`config.mk`:
```
export PLATFORM = ihp-sg13g2
export DESIGN_NAME = fir_coef_ctrl
export DESIGN_NICKNAME = d
export VERILOG_FILES = /design/src/rtl/fir_coef_pkg.sv /design/src/rtl/fir_coef_bank.sv /design/src/rtl/fir_coef_ctrl.sv
export SDC_FILE = /design/constraint.sdc
export NUM_CORES = 1
export LEC_CHECK = 0
export BUFFER_PORTS_ARGS = -buffer_cell sg13g2_buf_4
export CAP_MARGIN = 0
export CORE_MARGIN = 20
export CORE_UTILIZATION = 60
export CTS_CLUSTER_DIAMETER = 60
export DETAILED_ROUTE_END_ITERATION = 6
export PLACE_DENSITY = 0.92
export SYNTH_ARGS = -nofsm -noshare
export SYNTH_HDL_FRONTEND = slang
export SYNTH_SLANG_ARGS = --single-unit
```
`constraint.sdc`:
```
create_clock -name clk -period 2.73 [get_ports clk]
set_input_delay 0.819 -clock clk [delete_from_list [all_inputs] [get_ports clk]]
set_output_delay 0.819 -clock clk [all_outputs]
set_load 0.02 [all_outputs]
```
`src/rtl/fir_coef_pkg.sv`:
```
// Shared constants, types and reset coefficients for the run-time FIR coefficient controller.
package fir_coef_pkg;

    localparam int unsigned NUM_TAPS = 11;
    localparam int unsigned COEF_W   = 18;
    localparam int unsigned IDX_W    = 4;

    typedef logic signed [COEF_W-1:0] coef_t;
    typedef coef_t coef_arr_t [NUM_TAPS];

    typedef enum logic [1:0] {
        ST_IDLE = 2'd0,
        ST_LOAD = 2'd1,
        ST_ARM  = 2'd2
    } state_e;

    // Most negative code has no positive counterpart; it is stored as COEF_MIN_SAFE.
    localparam coef_t COEF_MOST_NEG = {1'b1, {(COEF_W-1){1'b0}}};
    localparam coef_t COEF_MIN_SAFE = -18'sd131071;

    localparam coef_arr_t COEF_DEFAULT = '{
        18'sd4094,   18'sd5900,   18'sd3326,  -18'sd3449,
        -18'sd10679, -18'sd12462, -18'sd4029,  18'sd14915,
        18'sd38991,  18'sd59143,  18'sd66990
    };

endpackage

```
`src/rtl/fir_coef_bank.sv`:
```
// Shadow/active coefficient register pair: indexed shadow write, all-taps commit to active.
module fir_coef_bank
    import fir_coef_pkg::*;
(
    input  logic                         clk,
    input  logic                         reset,
    input  logic                         wr_en,
    input  logic [IDX_W-1:0]             wr_idx,
    input  coef_t                        wr_data,
    input  logic                         commit,
    output logic [NUM_TAPS*COEF_W-1:0]   coef_flat
);

    coef_arr_t shadow_q, shadow_d;
    coef_arr_t active_q, active_d;

    always_comb begin
        shadow_d = shadow_q;
        active_d = active_q;
        for (int unsigned i = 0; i < NUM_TAPS; i++) begin
            if (wr_en && (wr_idx == IDX_W'(i))) begin
                shadow_d[i] = wr_data;
            end
        end
        if (commit) begin
            active_d = shadow_q;
        end
    end

    always_ff @(posedge clk or negedge reset) begin
        if (!reset) begin
            shadow_q <= '{default: '0};
            active_q <= COEF_DEFAULT;
        end else begin
            shadow_q <= shadow_d;
            active_q <= active_d;
        end
    end

    always_comb begin
        coef_flat = '0;
        for (int unsigned i = 0; i < NUM_TAPS; i++) begin
            coef_flat[i*COEF_W +: COEF_W] = active_q[i];
        end
    end

endmodule

```
`src/rtl/fir_coef_ctrl.sv`:
```
// Coefficient load controller: streams a set into the shadow bank and swaps it
// into the active bank only on a sample strobe, so the FIR never sees a mixed set.
module fir_coef_ctrl
    import fir_coef_pkg::*;
(
    input  logic                         clk,
    input  logic                         reset,
    input  logic                         samp_en,
    input  logic                         cfg_start,
    input  logic                         cfg_valid,
    input  logic [COEF_W-1:0]            cfg_data,
    output logic                         cfg_ready,
    output logic [NUM_TAPS*COEF_W-1:0]   coef_flat,
    output logic                         busy,
    output logic                         swap_pulse,
    output logic                         err
);

    state_e             state_q, state_d;
    logic [IDX_W-1:0]   idx_q, idx_d;
    logic               cfg_ready_q, cfg_ready_d;
    logic               busy_q, busy_d;
    logic               swap_pulse_q, swap_pulse_d;
    logic               err_q, err_d;

    logic               wr_en_c;
    coef_t              wr_data_c;
    logic               commit_c;

    always_ff @(posedge clk or negedge reset) begin
        if (!reset) begin
            state_q      <= ST_IDLE;
            idx_q        <= '0;
            cfg_ready_q  <= 1'b0;
            busy_q       <= 1'b0;
            swap_pulse_q <= 1'b0;
            err_q        <= 1'b0;
        end else begin
            state_q      <= state_d;
            idx_q        <= idx_d;
            cfg_ready_q  <= cfg_ready_d;
            busy_q       <= busy_d;
            swap_pulse_q <= swap_pulse_d;
            err_q        <= err_d;
        end
    end

    always_comb begin
        state_d      = state_q;
        idx_d        = idx_q;
        err_d        = err_q;
        swap_pulse_d = 1'b0;
        wr_en_c      = 1'b0;
        wr_data_c    = coef_t'(cfg_data);
        commit_c     = 1'b0;

        case (state_q)
            ST_IDLE: begin
                if (cfg_start) begin
                    state_d = ST_LOAD;
                    idx_d   = '0;
                    err_d   = 1'b0;
                end
            end

            ST_LOAD: begin
                // A restart beats a coincident transfer; that word is dropped.
                if (cfg_start) begin
                    idx_d = '0;
                    err_d = 1'b1;
                end else if (cfg_valid && cfg_ready_q) begin
                    wr_en_c = 1'b1;
                    if (cfg_data == COEF_MOST_NEG) begin
                        wr_data_c = COEF_MIN_SAFE;
                        err_d     = 1'b1;
                    end
                    if (idx_q == IDX_W'(NUM_TAPS - 1)) begin
                        state_d = ST_ARM;
                        idx_d   = '0;
                    end else begin
                        idx_d = idx_q + IDX_W'(1);
                    end
                end
            end

            ST_ARM: begin
                // The sample strobe wins over a simultaneous restart.
                if (samp_en) begin
                    commit_c     = 1'b1;
                    swap_pulse_d = 1'b1;
                    state_d      = ST_IDLE;
                end else if (cfg_start) begin
                    state_d = ST_LOAD;
                    idx_d   = '0;
                    err_d   = 1'b1;
                end
            end

            default: begin
                state_d = ST_IDLE;
                idx_d   = '0;
            end
        endcase

        cfg_ready_d = (state_d == ST_LOAD);
        busy_d      = (state_d != ST_IDLE);
    end

    fir_coef_bank u_bank (
        .clk       (clk),
        .reset     (reset),
        .wr_en     (wr_en_c),
        .wr_idx    (idx_q),
        .wr_data   (wr_data_c),
        .commit    (commit_c),
        .coef_flat (coef_flat)
    );

    assign cfg_ready  = cfg_ready_q;
    assign busy       = busy_q;
    assign swap_pulse = swap_pulse_q;
    assign err        = err_q;

endmodule

```
==> impl_metrics.toml, run 1 <==
[yosys]
synth_commonest_cells = "405 x dfrbpq_1, 286 x mux2_1, 111 x inv_1"
syn_inst = 1196
ys.flop_type = "dfrbpq_1"
yosys.area.top_type_share = 0.678
synth_area_leaders = "dfrbpq_1 68%, mux2_1 18%, o21ai_1 3.3%"
yosys_warnings = 1
syn_avg_cell_area_sq_um = 24.5
syn_area_sq_mm = 0.0293
synth.most_common_cell = "dfrbpq_1"
ys_ff_latch = 405
yosysSeqAreaShare = 0.678
synth_nets = 1219
ys_types = 28
yosysTopAreaCell = "dfrbpq_1"

[sta]
finalCriticalPeriod_ns = 1.86
timing_hold_violations_final = 0
slew_headroom = 0.708
finalCritPeriodShare = 0.683
fin_hold_ws_ns = 0.267
layout_setup_ws_ns = 0.865
fin_skew_ns = 0.0161
slew_violations = 0
drv_fanout = 0
setup_viol = 0
fin_tns_setup_ns = 0
tightestPinTransition_ns = 0.732
fmax_mhz = 536
rsz0062_at_grt = "false"

[outcome]
status = "finished clean"

[setup_path]
critical_path_required_ns = 2.94
path_class = "primary input to flip-flop"
r2r_end = "u_bank.shadow_q[186]"
reg2reg_from = "idx_q[0]"
cp-end-kind = "flip-flop"
r2r_cells = 5
worstSetupStartpointType = "primary input"
r2r_slack_ns = 0.91
crit_path_max_fanout = 8
cp.arrival_ns = 2.07

[min_path]
min_from = "u_bank.shadow_q[36]"
holdPathStages = 1
holdPathEnd = "u_bank.coef_flat[144]"
hold_path_class = "flip-flop to flip-flop"

[global_route]
use_metal3 = 0.182
grt_pass1_wl_microns = 88700
use_metal4 = 0.00505
grt_usage = 0.113
grt_max_degree = 9
grt_pass1_vias = 10818
metal2_usage = 0.277
antenna_found_initial = 0
grt-ovfl-total = 0
grt-busiest-layer = "Metal2"

[finish]
insertedDiodeCount = 0
final_layout_size_suffix_gt1_frac = 0.192
design_area_sq_mm = 0.0356
nFillCells = 1613
utilization = 0.751
area_growth_pct = 21.8
final_nets = 1591
final_cells = 1575

[placed_design]
pre_cts_ws_ns = 0.551
place_congestion = 0.554
numPortBuffers = 224
dpl_cell_area_sq_mm = 0.0328
dpl.hpwl_microns = 43700
dp.cells = 1505

[power_and_ir_drop]
powerDensity_mw_per_mm2 = 392
finalPower_mw = 14.0
p_leak_nw = 1080
ir_drop_v = 0.00470

[floorplan]
initial_utilization = 0.616
pin_count = 225
die_w_microns = 261
rows = 57
coreArea_sq_mm = 0.0475
taps = 0
die-area_sq_mm = 0.0680
die_h_microns = 261

[detailed_routing]
viasPerCell = 6.55
drtIter0Drc = 665
antenna_left = 0
wl_per_cell_microns = 38.1
vias = 10314
drcViolationCount = 0
drt-total-wl_microns = 60000
first_pass_iters = 5

[clocking]
cts_buffers = 61
cts_tree = "built"
cts_hold_buf = 0
ctsResizeCount = 0
cts_buffer_depth = 3
cts_root_buf = "buf_8"
htree_num_levels = 3
cts_setup_buffers = 0
cts.sinks = 405
clk_pin_slew_ns = 0.03
clk_latency_ns = 0.34

[run]
max_cap_viol_count = 0
-- cells by family (layout without fill, tap and decap cells) --
family	after synthesis	count (layout)	synth area share
flip-flops	405	405	0.678
multiplexers	286	286	0.177
buffers and inverters	201	580	0.0549
AND/OR/NAND/NOR	174	174	0.0481
AO/OA/AOI/OAI	130	130	0.0416
-- sequential cells by signal, indices dropped and copies added, names as in the netlist --
| signal | cells |
|---|---|
| state_q | 2 |
| u_bank.coef_flat | 198 |
| u_bank.shadow_q | 198 |
| swap_pulse | 1 |
| busy | 1 |
| idx_q | 4 |
| err | 1 |
-- worst max-delay path by stage --
stage	depth (start not counted)	slack [ns]	to	from
6_report	6	0.87	u_bank.shadow_q[174]	cfg_start
5_1_grt	5	0.83	u_bank.shadow_q[181]	idx_q[0]
4_1_cts	5	0.89	u_bank.shadow_q[186]	cfg_start
3_5_place_dp	6	0.55	u_bank.shadow_q[170]	cfg_start
3_3_place_gp	5	0.58	u_bank.shadow_q[182]	cfg_start
2_1_floorplan	8	0.96	u_bank.shadow_q[117]	cfg_start
-- cell usage in the layout (no fill, tap or decap) --
master and instances:
buf_2 4, buf_4 225, and2_1 3, inv_2 3
nand3b_1 2, nand3_1 5, and4_1 1, a21oi_1 7
o21ai_1 108, nor2b_1 6, nand2_1 106, nor3_1 5
buf_16 56, or2_1 5, dfrbpq_1 405, inv_4 1
a221oi_1 2, nand2b_1 11, mux2_1 286, a21o_1 2
nand4_1 4, nor2b_2 1, a22oi_1 11, nor4_1 10
buf_8 12, and3_2 1, buf_1 166, inv_1 113
nor2_1 14
-- critical path: stages --
cell and delay [ns]:
buf_4 0.08, inv_2 0.07, nand3_1 0.26, buf_1 0.20, nor2_1 0.40, mux2_1 0.25
-- power by group --
group	switching (mW)	internal, mW
clock network	1.68	3.23
logic	0.218	0.206
registers	0.143	8.47
-- area by class of cell --
| type | instances | area (sq um) | share of cell area |
|---|---|---|---|
| Clock buffer | 66 | 2780 | 0.0779 |
| Clock inverter | 4 | 29.0 | 0.000815 |
| Inverter | 113 | 619 | 0.0174 |
| Multi-Input combinational cell | 590 | 7810 | 0.219 |
| Sequential cell | 405 | 19800 | 0.557 |
| Timing Repair Buffer | 397 | 4550 | 0.128 |
-- per-layer routing --
metal	share of wire	wire, microns	up-vias
Metal1	-	-	5097
Metal2	0.52	31000	4984
Metal3	0.45	27200	233
Metal4	0.031	1840	0
Metal5	0	0	-
Power figures use the tool's default switching activity.
==> run 2: changes to the inputs <==
--- a/config.mk
+++ b/config.mk
@@ -5,13 +5,14 @@
 export SDC_FILE = /design/constraint.sdc
 export NUM_CORES = 1
 export LEC_CHECK = 0
+export ABC_AREA = 1
 export BUFFER_PORTS_ARGS = -buffer_cell sg13g2_buf_4
 export CAP_MARGIN = 0
 export CORE_MARGIN = 20
-export CORE_UTILIZATION = 60
+export CORE_UTILIZATION = 56
 export CTS_CLUSTER_DIAMETER = 60
 export DETAILED_ROUTE_END_ITERATION = 6
-export PLACE_DENSITY = 0.92
+export PLACE_DENSITY = 0.87
 export SYNTH_ARGS = -nofsm -noshare
 export SYNTH_HDL_FRONTEND = slang
 export SYNTH_SLANG_ARGS = --single-unit
==> constraint.sdc (replaced) <==
create_clock -name clk -period 1.96 [get_ports clk]
set_input_delay 0.588 -clock clk [delete_from_list [all_inputs] [get_ports clk]]
set_output_delay 0.588 -clock clk [all_outputs]
set_load 0.02 [all_outputs]
==> run 2 against run 1 <==
First-iteration DRC count grew 17%. Die area grew 5.4%. Core utilization shrank 3.8 points. Design area grew 1.5%. Worst setup slack lost 0.53 ns. Critical endpoint is now u_bank.coef_flat[25]. Largest power group unchanged.
==> impl_metrics.toml, run 2 <==
[finish]
utilization = 0.713
design_area_sq_mm = 0.0362
final_common_cell = "dfrbpq_1"
final_layout_size_suffix_gt1_frac = 0.183
insertedDiodeCount = 0
area_growth_pct = 24.5
final_nets = 1954
final_cell_mix = "405 x dfrbpq_1, 231 x buf_4, 211 x nand2_1"

[floorplan]
die_w_microns = 268
pin_count = 225
initial_utilization = 0.573
taps = 0
coreArea_sq_mm = 0.0507
die_h_microns = 268
rows = 59
die-area_sq_mm = 0.0717

[sta]
setup_viol = 0
fin_tns_setup_ns = 0
fmax_mhz = 615
rsz0062_at_grt = "false"
drv_fanout = 0
fin_skew_ns = 0.00849
finalCritPeriodShare = 0.829
timing_hold_violations_final = 0
slew_headroom = 0.822
finalCriticalPeriod_ns = 1.62
slew_violations = 0
tightestPinTransition_ns = 0.445

[setup_path]
r2r_cells = 8
r2r_slack_ns = 0.43
crit_end = "u_bank.coef_flat[25]"
worstPathCellList = "buf_4 > inv_1 > nor3_1 > buf_2 > buf_1 > buf_1 > nor2_1 > a21oi_1"
path_class = "primary input to flip-flop"
r2r_end = "u_bank.shadow_q[113]"
crit_path_max_fanout = 8
max_stage_delay_ns = 0.33
startpoint = "samp_en"
cp.arrival_ns = 1.82
crit_top_cell = "buf_1"
critical_path_required_ns = 2.15
critical_path.slowest_cell = "nor3_1"
reg2reg_from = "state_q[0]"
cp-end-kind = "flip-flop"
worstSetupStartpointType = "primary input"

[clocking]
cts_tree = "built"
ctsResizeCount = 0
cts_root_buf = "buf_8"
cts_buffer_depth = 3
htree_num_levels = 3
cts_setup_buffers = 0
cts_buffers = 61
cts.sinks = 405
cts_hold_buf = 0
clk_latency_ns = 0.34
clk_pin_slew_ns = 0.03

[detailed_routing]
first_pass_iters = 5
antenna_left = 0
wl_per_cell_microns = 32.3
drcViolationCount = 0
vias = 12103
drt-total-wl_microns = 62700
drtIter0Drc = 780
viasPerCell = 6.24

[yosys]
synth.most_common_cell = "dfrbpq_1"
yosysTopAreaCell = "dfrbpq_1"
ys.flop_type = "dfrbpq_1"
synth_commonest_cells = "405 x dfrbpq_1, 211 x nand2_1, 179 x inv_1, 179 x nor2_1, 176 x o21ai_1"
ys_types = 24
synth_area_leaders = "dfrbpq_1 68%, o21ai_1 5.5%, nand2_1 5.3%"
yosysSeqAreaShare = 0.683
yosys.area.top_type_share = 0.683
synth_nets = 1521
syn_area_sq_mm = 0.0291
syn_avg_cell_area_sq_um = 19.4
syn_inst = 1498
yosys_warnings = 1
ys_ff_latch = 405

[power_and_ir_drop]
finalPower_mw = 21.4
powerDensity_mw_per_mm2 = 592
ir_drop_v = 0.00726
p_leak_nw = 1230

[placed_design]
dpl.hpwl_microns = 45800
place_congestion = 0.532
numPortBuffers = 224
dpl_cell_area_sq_mm = 0.0333

[min_path]
hold_path_class = "flip-flop to flip-flop"
holdPathStages = 1

[outcome]
status = "finished clean"

[global_route]
antenna_found_initial = 0
grt_pass1_vias = 12093
grt_usage = 0.113
grt_max_degree = 9
grt_pass1_wl_microns = 94100
grt-ovfl-total = 0

[run]
max_cap_viol_count = 0
## run 2: changes by cell type in the layout (fill, tap and decap cells not counted), sizes merged, moves of 5 or more
cell,delta
a21oi,+159
a22oi,-11
buf,+57
inv,+69
mux2,-235
nand2,+116
nand2b,-8
nand3,+8
nor2,+169
nor2b,-6
nor4,-10
o21ai,+68
or2,-5
## run 2: layer usage
metal,global-route usage,routed length [microns],up-vias,share of wire
Metal4,0.00209,2660,0,0.042
Metal3,0.173,27000,363,0.43
Metal1,-,-,6017,-
Metal2,0.288,33100,5723,0.53
Metal5,0,0,-,0
## run 2: report_power, final
group	switching (mW)	internal (mW)	total, mW
logic	0.882	0.566	1.45
clock network	2.37	4.54	6.91
registers	0.414	12.6	13.1
total	3.66	17.7	21.4
## run 2: area by class of cell
type	count	area (sq um)
repair buffers	454	5170
inverters	181	992
multi-input cells	828	7350
flip-flops and latches	405	19800
clock inverters	5	29.0
clock buffers	66	2800
fillers	2043	14600
## run 2: cell families after synthesis
group	Yosys count	synth area share
compound gates	343	0.107
buf+inv	265	0.0646
xor+xnor	2	0.000999
mux	51	0.0318
flops	405	0.683
simple gates	432	0.113
## run 2: worst min path at each step
stage	startpoint	to	slack, ns
6_report	u_bank.shadow_q[31]	u_bank.coef_flat[175]	0.26
5_1_grt	u_bank.shadow_q[148]	u_bank.coef_flat[40]	0.27
4_1_cts	u_bank.shadow_q[10]	u_bank.coef_flat[190]	0.26
3_5_place_dp	u_bank.shadow_q[10]	u_bank.coef_flat[190]	0.26
3_3_place_gp	u_bank.shadow_q[51]	u_bank.coef_flat[159]	0.25
2_1_floorplan	u_bank.shadow_q[55]	u_bank.coef_flat[127]	0.25
## run 2: worst max-delay path: cells and delay by family
kind	cells	cell delay [ns]
buffers and inverters	5	0.71
AND/OR/NAND/NOR	2	0.42
AO/OA/AOI/OAI	1	0.10
## run 2: through the flow
| stage | cells | hold WS (ns) | worst slack (ns) |
|---|---|---|---|
| 6_report | 1939 | 0.263 | 0.335 |
| 5_1_grt | 1939 | 0.275 | 0.205 |
| 4_1_cts | 1939 | 0.262 | 0.329 |
| 3_5_place_dp | 1868 | 0.257 | 0.0189 |
| 3_3_place_gp | 1866 | 0.254 | 0.0677 |
| 2_1_floorplan | 1498 | 0.248 | 0.435 |
==> run 3: changes to the inputs <==
--- a/config.mk
+++ b/config.mk
@@ -9,10 +9,10 @@
 export BUFFER_PORTS_ARGS = -buffer_cell sg13g2_buf_4
 export CAP_MARGIN = 0
 export CORE_MARGIN = 20
-export CORE_UTILIZATION = 56
+export CORE_UTILIZATION = 51
 export CTS_CLUSTER_DIAMETER = 60
 export DETAILED_ROUTE_END_ITERATION = 6
-export PLACE_DENSITY = 0.87
+export PLACE_DENSITY = 0.84
 export SYNTH_ARGS = -nofsm -noshare
 export SYNTH_HDL_FRONTEND = slang
 export SYNTH_SLANG_ARGS = --single-unit
==> constraint.sdc (replaced) <==
create_clock -name clk -period 1.3 [get_ports clk]
set_input_delay 0.39 -clock clk [delete_from_list [all_inputs] [get_ports clk]]
set_output_delay 0.39 -clock clk [all_outputs]
set_load 0.02 [all_outputs]
==> run 3 against run 2 <==
The flow now finishes with violations (setup timing). Sequential power is 50% higher. Count of clock-buffer cells in the layout is 3 higher. Die area is 8.3% higher. Sequential share of layout area is 2.9 points lower. Clock skew hardly changed. Via count is 2.4% higher. Register-to-register slack worse by 0.47 ns. Cell count is 4.4% higher. Clock power is 53% higher. Largest cell class unchanged.
==> impl_metrics.toml, run 3 (synthesized netlist as in run 2, its figures left out) <==
[outcome]
status = "finished, violations left"
violations = "setup timing"

[floorplan]
pin_count = 225
taps = 0
die-area_sq_mm = 0.0777
die_w_microns = 279
rows = 62
coreArea_sq_mm = 0.0559
initial_utilization = 0.520
die_h_microns = 279

[sta]
timing_hold_violations_final = 0
fmax_mhz = 744
fin_skew_ns = 0.00832
layout_setup_ws_ns = -0.0438
finalCritPeriodShare = 1.03
setup_viol = 2
tightestPinTransition_ns = 0.498
finalCriticalPeriod_ns = 1.34
rsz0062_at_grt = "true"
slew_violations = 0
fin_hold_ws_ns = 0.233
drv_fanout = 0
slew_headroom = 0.801

[finish]
area_growth_pct = 31.4
insertedDiodeCount = 0
final_common_cell = "dfrbpq_1"
final_nets = 2038
nFillCells = 2296
final_layout_size_suffix_gt1_frac = 0.251
seq_area_sq_mm = 0.0198
multiInputGateArea_sq_mm = 0.00740
final_cell_mix = "403 x dfrbpq_1, 255 x buf_4, 199 x nand2_1"

[setup_path]
worstSetupStartpointType = "flip-flop"
cp-end-kind = "flip-flop"
cp.arrival_ns = 1.54
path_class = "flip-flop to flip-flop"
crit_path_max_fanout = 5
critical_path_required_ns = 1.49

[detailed_routing]
viasPerCell = 6.12
wl_metal3_microns = 28100
wl_per_cell_microns = 32.5
drtIter0Drc = 709
first_pass_iters = 5
vias = 12392
drcViolationCount = 0
antenna_left = 0
top_layer = "Metal5"
metal2_length_microns = 35400
wl_metal4_microns = 2160
drt-total-wl_microns = 65700

[global_route]
grt_pass1_wl_microns = 96000
grt_max_degree = 9
grt_usage = 0.107
grt_pass1_vias = 12445
antenna_found_initial = 0
grt-ovfl-total = 0

[power_and_ir_drop]
powerDensity_mw_per_mm2 = 855
finalPower_mw = 32.6
p_leak_nw = 1480
ir_drop_v = 0.0509

[clocking]
cts_buffers = 62
clk_latency_ns = 0.33
cts.sinks = 405
htree_num_levels = 3
cts_hold_buf = 0
cts_root_buf = "buf_8"
clk_pin_slew_ns = 0.03
cts_tree = "built"
cts_buffer_depth = 3

[placed_design]
numPortBuffers = 224
place_congestion = 0.519
dpl.hpwl_microns = 48900

[min_path]
hold_path_class = "primary input to flip-flop"

[run]
max_cap_viol_count = 0
## run 3: worst paths after layout
kind	cells after the start	end	slack [ns]	startpoint
max	10	u_bank.shadow_q[97]	-0.04	state_q[1]
min	3	u_bank.shadow_q[176]	0.23	cfg_data[14]
max reg2reg	10	u_bank.shadow_q[97]	-0.04	state_q[1]
min reg2reg	1	u_bank.coef_flat[66]	0.27	u_bank.shadow_q[138]
max in group asynchronous	5	u_bank.shadow_q[153]	0.41	reset
min in group asynchronous	2	u_bank.shadow_q[48]	0.42	reset
## run 3: power breakdown
part,switching (mW),total (mW),internal [mW]
clock network,3.62,10.6,6.96
registers,0.603,19.7,19.1
logic,1.43,2.40,0.971
total,5.65,32.6,27.0
## run 3: area by class of cell
type,count,area share
flip-flops and latches,405,0.520
clock buffers,69,0.0746
repair buffers,537,0.185
inverters,181,0.0262
multi-input cells,828,0.194
clock inverters,5,0.000808
## run 3: routing by layer
metal   vias up  GRT usage
Metal3      352      0.166
Metal4        2    0.00322
Metal5        -          0
Metal1     6186          -
Metal2     5852      0.272
## run 3: worst max-delay path, stage by stage (launching register included)
cell and delay, ns:
dfrbpq_2 0.19, inv_2 0.04, nand3_1 0.13, nor2_2 0.10, nand2_2 0.10, buf_8 0.11
buf_16 0.07, nor3_2 0.17, buf_2 0.16, nand2_1 0.08, o21ai_1 0.06
## run 3: timing repair
| item | in CTS | in global routing |
|---|---|---|
| endpoints found under the hold margin | 0 | 0 |
| setup buffers | 1 | 14 |
| endpoints found under the setup margin | 5 | 81 |
| pin swaps | 1 | 6 |
| gates resized for setup | 3 | 38 |
## run 3: per-stage QoR
stage          std cells  worst slack, ns  cell area (sq um)   util  TNS (ns)
3_5_place_dp        1936           -0.314              34900  0.624    -38.59
6_report            2025          -0.0438              38200  0.683   -0.0721
2_1_floorplan       1498          -0.0236              29100      -    -0.484
5_1_grt             2025          -0.0754              38200  0.683     -1.44
4_1_cts             2011           0.0178              37800  0.676         0
3_3_place_gp        1934           -0.166              34900  0.624    -24.30
